<file path="src/rtl/adf4159_chirp_scheduler.sv">
// Steps the ADF4159 driver through a table of frequency profiles and issues chirp triggers.
// Optional busy-wait watchdog: define ADF4159_BUSY_TIMEOUT_EN.
module adf4159_chirp_scheduler #(
  parameter int unsigned PROFILES    = 4,
  parameter int unsigned PRI_WIDTH   = 24,
  parameter int unsigned COUNT_WIDTH = 16,
  parameter int unsigned TIMEOUT     = 65535,
  localparam int unsigned AW         = $clog2(PROFILES)
) (
  input  logic                   ipClk,
  input  logic                   ipReset,
  input  logic                   ipCfgWrite,
  input  logic [AW-1:0]          ipCfgAddr,
  input  logic [11:0]            ipCfgInteger,
  input  logic [24:0]            ipCfgFraction,
  input  logic [COUNT_WIDTH-1:0] ipCfgChirps,
  input  logic [PRI_WIDTH-1:0]   ipPRI,
  input  logic [AW-1:0]          ipLastProfile,
  input  logic                   ipLoop,
  input  logic                   ipStart,
  input  logic                   ipStop,
  output logic [11:0]            opInteger,
  output logic [24:0]            opFraction,
  output logic                   opUpdate,
  input  logic                   ipBusy,
  output logic                   opTrigger,
  output logic                   opRunning,
  output logic [AW-1:0]          opProfile,
  output logic                   opFrameDone,
  output logic                   opError
);

  typedef enum logic [2:0] {IDLE, LOAD, WAIT_ACK, WAIT_DONE, CHIRP} stateT;

  stateT                  state, nextState;
  logic [AW-1:0]          profile, nextProfile;
  logic [11:0]            integerTab  [PROFILES];
  logic [24:0]            fractionTab [PROFILES];
  logic [COUNT_WIDTH-1:0] chirpTab    [PROFILES];
  logic [COUNT_WIDTH-1:0] chirpsLeft;
  logic [PRI_WIDTH-1:0]   priReg, priCnt, priClamped;
  logic                   stopPending, stopReq, priWrap, advance, frameDoneNext;
  logic                   timeoutHit;

  assign stopReq    = stopPending | ipStop;
  assign priWrap    = (priCnt == priReg - PRI_WIDTH'(1));
  assign priClamped = (ipPRI < PRI_WIDTH'(2)) ? PRI_WIDTH'(2) : ipPRI;

  assign opRunning = (state != IDLE);
  assign opUpdate  = (state == LOAD);
  assign opProfile = profile;
  // A stop arriving in a trigger cycle suppresses that trigger as well.
  assign opTrigger = (state == CHIRP) && (priCnt == '0) && (chirpsLeft != '0) && !stopReq;

`ifdef ADF4159_BUSY_TIMEOUT_EN
  localparam int unsigned TW = $clog2(TIMEOUT + 1);
  logic [TW-1:0] toCnt;
  logic          errReg;
  logic          inWait;

  assign inWait     = (state == WAIT_ACK) || (state == WAIT_DONE);
  assign timeoutHit = inWait && (toCnt == TW'(TIMEOUT - 1));
  assign opError    = errReg;

  always_ff @(posedge ipClk or negedge ipReset) begin
    if (!ipReset) begin
      toCnt  <= '0;
      errReg <= 1'b0;
    end else begin
      toCnt <= inWait ? toCnt + TW'(1) : '0;
      if (state == IDLE && ipStart)
        errReg <= 1'b0;
      else if (timeoutHit)
        errReg <= 1'b1;
    end
  end
`else
  assign timeoutHit = 1'b0;
  assign opError    = 1'b0;
`endif

  always_comb begin
    nextState     = state;
    nextProfile   = profile;
    advance       = 1'b0;
    frameDoneNext = 1'b0;
    case (state)
      IDLE:      if (ipStart && !ipStop) begin
                   nextState   = LOAD;
                   nextProfile = '0;
                 end
      LOAD:      nextState = WAIT_ACK;
      WAIT_ACK:  if (ipBusy) nextState = WAIT_DONE;
      // The SPI write is never cut short: stop is only honoured once busy drops.
      WAIT_DONE: if (!ipBusy) begin
                   if (stopReq)               nextState = IDLE;
                   else if (chirpsLeft == '0) advance   = 1'b1;
                   else                       nextState = CHIRP;
                 end
      CHIRP:     if (stopReq)                           nextState = IDLE;
                 else if (chirpsLeft == '0 && priWrap)  advance   = 1'b1;
      default:   nextState = IDLE;
    endcase
    if (advance) begin
      if (profile == ipLastProfile) begin
        frameDoneNext = 1'b1;
        if (ipLoop) begin
          nextState   = LOAD;
          nextProfile = '0;
        end else begin
          nextState = IDLE;
        end
      end else begin
        nextState   = LOAD;
        nextProfile = profile + AW'(1);
      end
    end
    if (timeoutHit) begin
      nextState     = IDLE;
      frameDoneNext = 1'b0;
    end
  end

  always_ff @(posedge ipClk or negedge ipReset) begin
    if (!ipReset) begin
      for (int unsigned i = 0; i < PROFILES; i++) begin
        integerTab[i]  <= '0;
        fractionTab[i] <= '0;
        chirpTab[i]    <= '0;
      end
    end else if (ipCfgWrite) begin
      integerTab[ipCfgAddr]  <= ipCfgInteger;
      fractionTab[ipCfgAddr] <= ipCfgFraction;
      chirpTab[ipCfgAddr]    <= ipCfgChirps;
    end
  end

  always_ff @(posedge ipClk or negedge ipReset) begin
    if (!ipReset) begin
      state       <= IDLE;
      profile     <= '0;
      opInteger   <= '0;
      opFraction  <= '0;
      opFrameDone <= 1'b0;
      chirpsLeft  <= '0;
      priReg      <= '0;
      priCnt      <= '0;
      stopPending <= 1'b0;
    end else begin
      state       <= nextState;
      profile     <= nextProfile;
      opFrameDone <= frameDoneNext;
      // Words are captured on entry so they are valid during the LOAD cycle itself.
      if (nextState == LOAD) begin
        opInteger  <= integerTab[nextProfile];
        opFraction <= fractionTab[nextProfile];
        chirpsLeft <= chirpTab[nextProfile];
      end else if (opTrigger) begin
        chirpsLeft <= chirpsLeft - COUNT_WIDTH'(1);
      end
      if (state == WAIT_DONE && nextState == CHIRP)
        priReg <= priClamped;
      priCnt <= (state == CHIRP && !priWrap) ? priCnt + PRI_WIDTH'(1) : '0;
      if (nextState == IDLE)
        stopPending <= 1'b0;
      else if (ipStop && state != IDLE)
        stopPending <= 1'b1;
    end
  end

endmodule

</file>
<file path="config.mk">
export PLATFORM = asap7
export DESIGN_NAME = adf4159_chirp_scheduler
export DESIGN_NICKNAME = d
export VERILOG_FILES = /design/src/rtl/adf4159_chirp_scheduler.sv
export SDC_FILE = /design/constraint.sdc
export NUM_CORES = 1
export LEC_CHECK = 0
export BUFFER_PORTS_ARGS = -buffer_cell BUFx4_ASAP7_75t_R
export CORE_MARGIN = 0.5
export CORE_UTILIZATION = 35
export CORNER = BC
export DETAILED_ROUTE_END_ITERATION = 7
export GPL_ROUTABILITY_DRIVEN = 0
export SYNTH_ARGS = -nofsm -noshare
export SYNTH_HDL_FRONTEND = slang
export SYNTH_SLANG_ARGS = --single-unit
</file>
<file path="constraint.sdc">
# times in ps, capacitances in fF
create_clock -name ipClk -period 410 [get_ports ipClk]
set_input_delay 20.5 -clock ipClk [delete_from_list [all_inputs] [get_ports ipClk]]
set_output_delay 20.5 -clock ipClk [all_outputs]
set_load 2 [all_outputs]
</file>
==> reports/results.tsv, run 1 <==
metric	value	unit
Fin Setup TNS	0	ps
Ant. Diodes	0	
Commonest cells post-synth	DFFASRHQNx1 (320), AO21x1 (243), NOR2x1 (242), BUFx2 (105), INVx1 (91)	
internal power	2.75	mW
gr ovfl total	0	
global-route wire length before repair	8.77	mm
Critical R2R Launch	priReg[0]	
Clock Path Buffers	3	
period utilization	97.7	%
ys async rst share	100	%
xor and xnor area share after synthesis	3.60	%
Final WS setup	9.23	ps
die area	754	sq um
Synth cell types	39	
Hold Path Class	input pin to register	
Final Setup Violations	0	
share of layout cells above drive strength 1	30.4	%
worst reg2reg setup slack	9	ps
design area	305	sq um
Die X-Extent	27.5	um
Slew Viols, Final	0	
largest cells by area after synthesis	DFFASRHQNx1 (49%), AO21x1 (8.7%), NOR2x1 (8.6%)	
sw power	1.45	mW
Worst setup SP type	register	
area delta synth->final	24.4	%
outcome	finished, final reports clean	
min Tclk post-route	401	ps
CTS tree	built	
H-tree levels	1	
Synth Cell Area	245	sq um
Worst-Skew Late Latency	69	ps
most numerous cell in the Yosys netlist	DFFASRHQNx1	
Core Region	692	sq um
largest family of logic cells by synthesized area	compound AO/OA/AOI/OAI gates	
CTS clk-pin slew, worst paths	15	ps
hold path start	ipCfgChirps[7]	
Crit path required time	468	ps
Iter 0 DRT Violations	404	
number of global-route vias before repair	16700	
final std cells w/o fill	2540	
synthesized netlist cell count	1595	
Vias per Instance	6.98	
crit path capture type	register	
pre-CTS WS	20.6	ps
Syn Area/Cell	0.154	sq um
YS warnings	1	
Net Sw Frac	34.6	%
share of the synthesized area in the top cell type	49.5	%
post-detailed-route wirelength per cell	2.20	um
Clock power frac	21.2	%
post-layout util	44.1	%
simple-gate share of the synthesized area	18.4	%
drt pass-1 iters	3	
adder-cell share of the synthesized area	0.107	%
port buffer count	130	
die height	27.5	um
Comb pwr share	40.5	%
largest net degree at the start of global routing	88	
CTS sink count	320	
Post-CTS Setup Bufs	0	
dpl hpwl	3.50	mm
Max Clk Rate	2.50	GHz
Leak	146	nW
IO Pins	132	
Seq/Total Area, Yosys	49.5	%
total track usage	8.81	%
antenna violation net count after detailed routing	0	
DR vias	17700	
final hold viol count	0	
Max Cap Viol	0	
FF-to-FF End	chirpsLeft[7]	
Fin Hold WS	4.78	ps
RSZ-0062 raised after global routing	false	
Placed Cells	2219	
compound-gate portion of the synthesized area	22.9	%
Root Buffer Master	BUFx8	
Final Total Pwr	4.21	mW
dpl cell area	276	sq um
CP arrival	459	ps
Fin Clk Skew	7.59	ps
Post-route DRC	0	
initial core utilization	35.4	%
prevailing post-synth register cell	DFFASRHQNx1	
R2R depth	13	
Post-Route WL	5.59	mm
final net count	2373	
sequential cell fraction of total power	38.3	%
Worst Hold End	chirpTab[39]	
worst slew pin tran	192	ps
FF+latch count, synth	320	
Hold Path Cell Cnt	4	
worst vdd ir	5.54	mV
TritonCTS Buffers	19	
post-synth top area cell	DFFASRHQNx1	
Slew HR	40.0	%
Row Count	97	
CP max FO	21	
Pwr Density	13800	nW/um^2
crit path kind	register to register	
[placed cells by master (no fill, tap or decap), drive strengths merged]
cell / instances
AO211: 1
AND2: 33
OA22: 1
AOI211: 54
OA31: 1
OAI21: 66
XOR2: 27
NOR2: 243
CKINVDC: 1
AND3: 48
AND4: 33
OA211: 21
BUF: 497
XNOR2: 28
OR3: 56
NAND3: 5
AO21: 243
MAJ: 2
AO221: 44
NOR3: 2
DFFASRHQN: 320
TIELO: 1
OR2: 9
NAND2: 31
TIEHI: 320
AOI21: 11
OA21: 61
INV: 99
AND5: 12
OR5: 6
OAI22: 4
AO22: 1
OR4: 15
AO32: 1
[state kept, by name (all words and copies together) (netlist names)]
| name | flops |
|---|---|
| chirpTab | 64 |
| chirpsLeft | 16 |
| fractionTab | 100 |
| integerTab | 48 |
| opFraction | 25 |
| opFrameDone | 1 |
| opInteger | 12 |
| opProfile | 2 |
| priCnt | 24 |
| priReg | 24 |
| state | 3 |
| stopPending | 1 |
[layer usage]
metal	wire length (um)	share of wire [%]	track usage [%]
M2	2220	40	21.2
M3	2850	51	18.8
M4	373	6.7	1.19
M5	131	2.3	1.50
M6	0	0	0
M7	19	0.34	0.199
[worst max-delay path by stage]
stage / startpoint / end / slack (ps) / depth (start not counted)
5_1_grt: priReg[0] / opFraction[8] / 0.8 / 12
4_1_cts: chirpsLeft[1] / opTrigger / 7 / 8
3_5_place_dp: priReg[0] / chirpsLeft[6] / 21 / 13
2_1_floorplan: priCnt[0] / priCnt[23] / 20 / 11
6_report: priReg[0] / chirpsLeft[7] / 9 / 13
3_3_place_gp: priReg[0] / chirpsLeft[6] / 23 / 13
[power groups by stage]
stage / Clock [mW] / Sequential (mW) / Combinational [mW]
CTS: 0.903 / 1.61 / 1.71
global route: 0.936 / 1.63 / 1.78
global placement: 0 / 1.63 / 1.57
floorplan: 0 / 1.61 / 1.24
detailed placement: 0 / 1.63 / 1.58
finish: 0.891 / 1.61 / 1.70
[cell families (layout without fill, tap and decap cells)]
group                      Yosys count  after routing
xor gates and xnor gates            55             55
adders and majority gates            2              2
and+or+nand+nor                    493            493
other                                2            321
DFF                                320            320
AOI/OAI and AO/OA                  509            509
buffers and inverters              214            597
[repair_timing]
action | 4_1_cts | 5_1_grt
hold buffers | 286 | 2
endpoints found under the hold margin | 327 | 2
setup endpoints to repair | 0 | 1
[critical path, cell delays in order (launching register included)]
cell         delay [ps]
DFFASRHQNx1          51
AND4x1               32
BUFx3                23
AND3x1               21
XNOR2x2              24
OA211x2              20
AND5x1               29
AO32x1               23
AOI211x1             33
NOR2x2               29
INVx1                11
BUFx3                27
OA211x2              31
OR4x1                26
[layout make-up]
type,instances,area [sq um]
clock inverter,9,0.962
sequential,320,121
inverter,91,3.99
fill,3405,387
clock buffer,24,6.55
multi-input combinational,1059,110
tap,243,7.09
tie,321,14.0
timing repair buffer,473,40.5
No activity file was read; power rests on OpenSTA's default activity.
==> run 2, diff against run 1 <==
RECOVER_POWER = 50   (was default)
==> reports/results.tsv, run 2 (same netlist as run 1, synthesis figures left out) <==
metric	value	unit	change
biggest regs	fractionTab: 100 flops, chirpTab: 64 flops, integerTab: 48 flops		
die area	754	sq um	unchanged
most frequent CP cell	AOI211x1		
final hold viol count	0		unchanged
die height	27.5	um	unchanged
Hold Path Class	input pin to register		
R2R depth	12		-1
Root Buffer Master	BUFx8		
total track usage	8.81	%	unchanged
crit path from	priReg[0]		
Hold Path Cell Cnt	4		unchanged
gr ovfl total	0		unchanged
Max Clk Rate	2.50	GHz	about the same
area of the multi-input gates	110	sq um	unchanged
H-tree levels	1		unchanged
RSZ-0062 raised after global routing	false		
Slew Viols, Final	43		+43
Fin Clk Skew	7.57	ps	-0.0205 ps
Row Count	97		unchanged
DR vias	17700		-0.068%
Crit path required time	470	ps	+2 ps
Critical R2R Launch	priReg[0]		
CTS tree	built		
M2 WL	2.22	mm	+0.18%
worst vdd ir	5.55	mV	about the same
sequential cell area	121	sq um	unchanged
post-detailed-route wirelength per cell	2.20	um	about the same
number of global-route vias before repair	16700		unchanged
Slew HR	-9.28	%	-49 points
CTS sink count	320		unchanged
Fillers	3407		+0.059%
Clock Path Buffers	3		unchanged
Reg with most FFs	fractionTab		
failing checks	slew limit		
wire length on M4	370	um	-0.80%
area delta synth->final	24.2	%	
FF-to-FF End	opFraction[9]		
final net count	2373		unchanged
Fin Setup TNS	0	ps	unchanged
global-route wire length before repair	8.77	mm	unchanged
antenna violation net count after detailed routing	0		unchanged
Leak	146	nW	-0.30%
Post-CTS Setup Bufs	0		unchanged
Final Setup Violations	0		unchanged
worst reg2reg setup slack	9	ps	about the same
Worst-Skew Late Latency	69	ps	about the same
most frequent cells in the layout	DFFASRHQNx1 (320), TIEHIx1 (320), BUFx2 (295)		
min Tclk post-route	401	ps	-0.242 ps
dpl hpwl	3.50	mm	unchanged
CTS clk-pin slew, worst paths	15	ps	about the same
crit path capture type	register		
Post-Route WL	5.60	mm	about the same
outcome	finished, violations left		
Worst setup SP type	register		
CP peak stage delay	51	ps	about the same
largest net degree at the start of global routing	88		unchanged
CP delay by family, top	compound AO/OA/AOI/OAI gates		
Worst Hold End	chirpTab[39]		
hold path start	ipCfgChirps[7]		
cells along the critical path	AND4x1 -> BUFx3 -> AND3x1 -> XNOR2x2 -> OA211x2 -> AND5x1 -> AO32x1 -> AOI211x1 -> NOR2x2 -> BUFx6f -> AOI211x1 -> AO221x1		
Pwr Density	13800	nW/um^2	+0.14%
port buffer count	130		unchanged
Slowest cell on crit path	DFFASRHQNx1		
period utilization	97.7	%	about the same
Die X-Extent	27.5	um	unchanged
CP arrival	460	ps	about the same
CP max FO	31		+48%
Ant. Diodes	0		unchanged
Iter 0 DRT Violations	422		+4.5%
share of layout cells above drive strength 1	30.4	%	unchanged
Vias per Instance	6.98		about the same
M3 wire len	2.85	mm	+0.14%
Core Region	692	sq um	unchanged
drt pass-1 iters	3		unchanged
TritonCTS Buffers	19		unchanged
IO Pins	132		unchanged
post-layout util	44.0	%	-0.053 points
Crit path depth	12		-1
Post-route DRC	0		unchanged
Max Cap Viol	0		unchanged
crit path kind	register to register		
initial core utilization	35.4	%	unchanged
worst slew pin tran	350	ps	+158 ps
CP bufs+invs	2		-1
max FFs per register	100		unchanged
[run 2: worst min-delay path: cells and delay by family]
family	cells	cell delay [ps]
AOI/OAI and AO/OA	1	16
buffers and inverters	3	44
[run 2: per-stage QoR]
step | total power, mW | instance area (sq um) | hold WS (ps) | setup slack [ps] | instances
floorplan | 2.85 | 259 | 3.60 | 19.6 | 1914
global placement | 3.20 | 276 | 34.9 | 23.4 | 2219
detailed placement | 3.21 | 276 | 33.4 | 20.6 | 2219
CTS | 4.22 | 305 | 0.113 | 7.40 | 2538
global route | 4.35 | 304 | 0.184 | 0.817 | 2540
finish | 4.21 | 304 | 4.79 | 9.47 | 2540
[run 2: metal layers]
metal  track usage (%)  vias to the layer above  share of wire, %
M7               0.199                        -              0.39
M6                   0                        4                 0
M5                1.50                        4               2.3
M4                1.19                      120               6.6
M3                18.8                      845                51
M2                21.2                    10200                40
M1                   -                     6583                 -
[run 2: worst max-delay path by stage]
| stage | to | slack (ps) |
|---|---|---|
| 2_1_floorplan | priCnt[23] | 20 |
| 3_3_place_gp | chirpsLeft[6] | 23 |
| 3_5_place_dp | chirpsLeft[6] | 21 |
| 4_1_cts | opTrigger | 7 |
| 5_1_grt | opFraction[8] | 0.8 |
| 6_report | opFraction[9] | 9 |
[run 2: area by class of cell]
class	instances	area share, %
multi-input combinational	1059	36.3
tie	321	4.61
tap	243	2.33
sequential	320	39.8
clock buffer	24	2.15
clock inverter	9	0.316
inverter	91	1.31
timing repair buffer	473	13.2
[run 2: where the power goes]
| group | internal (mW) | leakage (nW) | switching [mW] |
|---|---|---|---|
| combinational | 0.915 | 102 | 0.789 |
| clock | 0.460 | 7.03 | 0.430 |
| sequential | 1.38 | 36.4 | 0.236 |
[run 2: what timing repair did]
action                     in CTS  in global routing
hold buffers                  286                  2
hold endpoints to repair      327                  2
setup endpoints to repair       0                  1
==> run 3, diff against run 2 <==
BUFFER_PORTS_ARGS = -buffer_cell BUFx2_ASAP7_75t_R   (was -buffer_cell BUFx4_ASAP7_75t_R)
==> reports/results.tsv, run 3 (same netlist as run 1, synthesis figures left out) <==
metric	value	unit	change
total track usage	9.00	%	+0.20 points
worst vdd ir	5.68	mV	+2.4%
DR vias	18100		+2.1%
failing checks	capacitance limit, slew limit		
CTS tree	built		
gr ovfl total	0		unchanged
Fin Setup TNS	0	ps	unchanged
Slowest cell on crit path	DFFASRHQNx1		
crit path from	priReg[0]		
port buffer count	130		unchanged
dpl cell area	272	sq um	-1.4%
dpl hpwl	3.45	mm	-1.3%
Clock Path Buffers	3		unchanged
Max Cap Viol	3		+3
sequential cell fraction of total power	38.1	%	-0.3 points
cells along the critical path	AND4x1 -> BUFx3 -> AND3x1 -> XNOR2x2 -> OA211x2 -> AND5x1 -> AO32x1 -> AOI211x1 -> BUFx6f -> BUFx6f -> OR3x1 -> OAI21x1 -> AO221x1		
share of layout cells above drive strength 1	32.0	%	+1.6 points
Final Setup Violations	0		unchanged
Slew Viols, Final	355		+730%
Post-Route WL	5.71	mm	+2.0%
internal power	2.76	mW	+0.26%
area delta synth->final	24.7	%	
Comb pwr share	39.7	%	-0.8 points
Worst-Skew Late Latency	71	ps	+2 ps
CP max FO	35		+13%
Net Sw Frac	34.7	%	+0.097 points
Root Buffer Master	BUFx8		
area of the multi-input gates	110	sq um	about the same
Reg with most FFs	fractionTab		
sw power	1.46	mW	+0.69%
worst reg2reg setup slack	8	ps	-2 ps
Iter 0 DRT Violations	488		+16%
final net count	2430		+2.4%
Row Count	97		unchanged
final hold viol count	0		unchanged
initial core utilization	35.4	%	unchanged
most frequent CP cell	BUFx6f		
H-tree levels	1		unchanged
sequential cell area	121	sq um	unchanged
Setup crit end	opFraction[2]		
worst slew pin tran	568	ps	+218 ps
FF-to-FF End	opFraction[2]		
biggest regs	fractionTab: 100 flops, chirpTab: 64 flops, integerTab: 48 flops		
crit path capture type	register		
CP arrival	453	ps	-7 ps
Critical R2R Launch	priReg[0]		
CTS sink count	320		unchanged
die area	754	sq um	unchanged
CP delay by family, top	simple AND/OR/NAND/NOR gates		
Hold Path Class	input pin to register		
Post-route DRC	0		unchanged
Crit path required time	461	ps	-9 ps
Clock power frac	22.2	%	+1.0 points
IO Pins	132		unchanged
design area	306	sq um	+0.33%
most frequent cells in the layout	BUFx2 (487), DFFASRHQNx1 (320), TIEHIx1 (320)		
Fin Hold WS	4.02	ps	-0.774 ps
Fillers	3437		+0.88%
commonest non-fill, non-tap cell in the layout	BUFx2		
outcome	finished, violations left		
global-route wire length before repair	8.96	mm	+2.2%
Vias per Instance	6.97		-0.15%
Fin Clk Skew	9.35	ps	+1.78 ps
Die X-Extent	27.5	um	unchanged
Leak	145	nW	-0.84%
die height	27.5	um	unchanged
period utilization	98.1	%	+0.45 points
max FFs per register	100		unchanged
CP bufs+invs	3		+1
Worst setup SP type	register		
number of global-route vias before repair	17200		+2.9%
Final Total Pwr	4.23	mW	+0.41%
TritonCTS Buffers	19		unchanged
Crit path depth	13		+1
antenna violation net count after detailed routing	0		unchanged
CTS clk-pin slew, worst paths	17	ps	+2 ps
CP peak stage delay	51	ps	about the same
Ant. Diodes	0		unchanged
largest net degree at the start of global routing	119		+35%
post-layout util	44.2	%	+0.15 points
Slew HR	-77.3	%	-68 points
crit path kind	register to register		
drt pass-1 iters	4		+1
Max Clk Rate	2.49	GHz	-0.45%
Core Region	692	sq um	unchanged
RSZ-0062 raised after global routing	false		
min Tclk post-route	402	ps	+1.83 ps
post-detailed-route wirelength per cell	2.20	um	-0.25%
Pwr Density	13800	nW/um^2	about the same
R2R depth	13		+1
==> run 3: power by group through the flow <==
stage	combinational, mW	clock (mW)	sequential [mW]
4_1_cts	1.67	0.952	1.61
5_1_grt	1.75	0.986	1.63
3_3_place_gp	1.52	0	1.63
2_1_floorplan	1.24	0	1.61
3_5_place_dp	1.53	0	1.63
6_report	1.68	0.937	1.61
==> run 3: final cells by class <==
| cell class | count | share of cell area (%) |
|---|---|---|
| clock buffer | 27 | 2.35 |
| tap | 243 | 2.32 |
| timing repair buffer | 530 | 13.3 |
| clock inverter | 6 | 0.334 |
| sequential | 320 | 39.7 |
| tie | 321 | 4.60 |
| multi-input combinational | 1059 | 36.1 |
| inverter | 91 | 1.30 |
==> run 3: how the worst min path moves through the flow <==
stage	start	cells past startpoint	to
after floorplan	ipReset	0	chirpTab[0]
after detailed placement	ipReset	1	priReg[9]
after global routing	ipCfgInteger[9]	5	integerTab[9]
after global placement	ipReset	1	priReg[8]
final	ipCfgInteger[1]	5	integerTab[25]
after CTS	ipCfgInteger[11]	5	integerTab[11]
==> run 3: through the flow <==
stage | worst slack [ps] | instances
finish | 7.64 | 2597
global route | 4.96 | 2597
CTS | 8.19 | 2594
detailed placement | 13.6 | 2215
global placement | 15.8 | 2215
floorplan | 19.6 | 1914
==> run 3: timing repair <==
action                                  in CTS  in global routing
endpoints found under the setup margin       0                 38
hold buffers                               346                  2
setup buffers                                0                  1
endpoints found under the hold margin      404                  3
gates resized for setup                      0                  1
==> run 3: worst reg2reg max path: cells and delay by family, from the launching register on <==
| family | cells | stage delay [ps] |
|---|---|---|
| simple gates | 4 | 158 |
| compound gates | 5 | 85 |
| flops | 1 | 51 |
| buf+inv | 3 | 66 |
| xor+xnor | 1 | 23 |
==> run 3: per-layer routing <==
layer  vias to the layer above  global-route usage (%)  routed length [um]
M6                           0                       0                   0
M2                       10400                    21.5                2230
M7                           -                       0                   0
M3                         872                    19.3                2930
M1                        6697                       -                   -
M4                         123                    1.41                 404
M5                           0                    1.58                 153
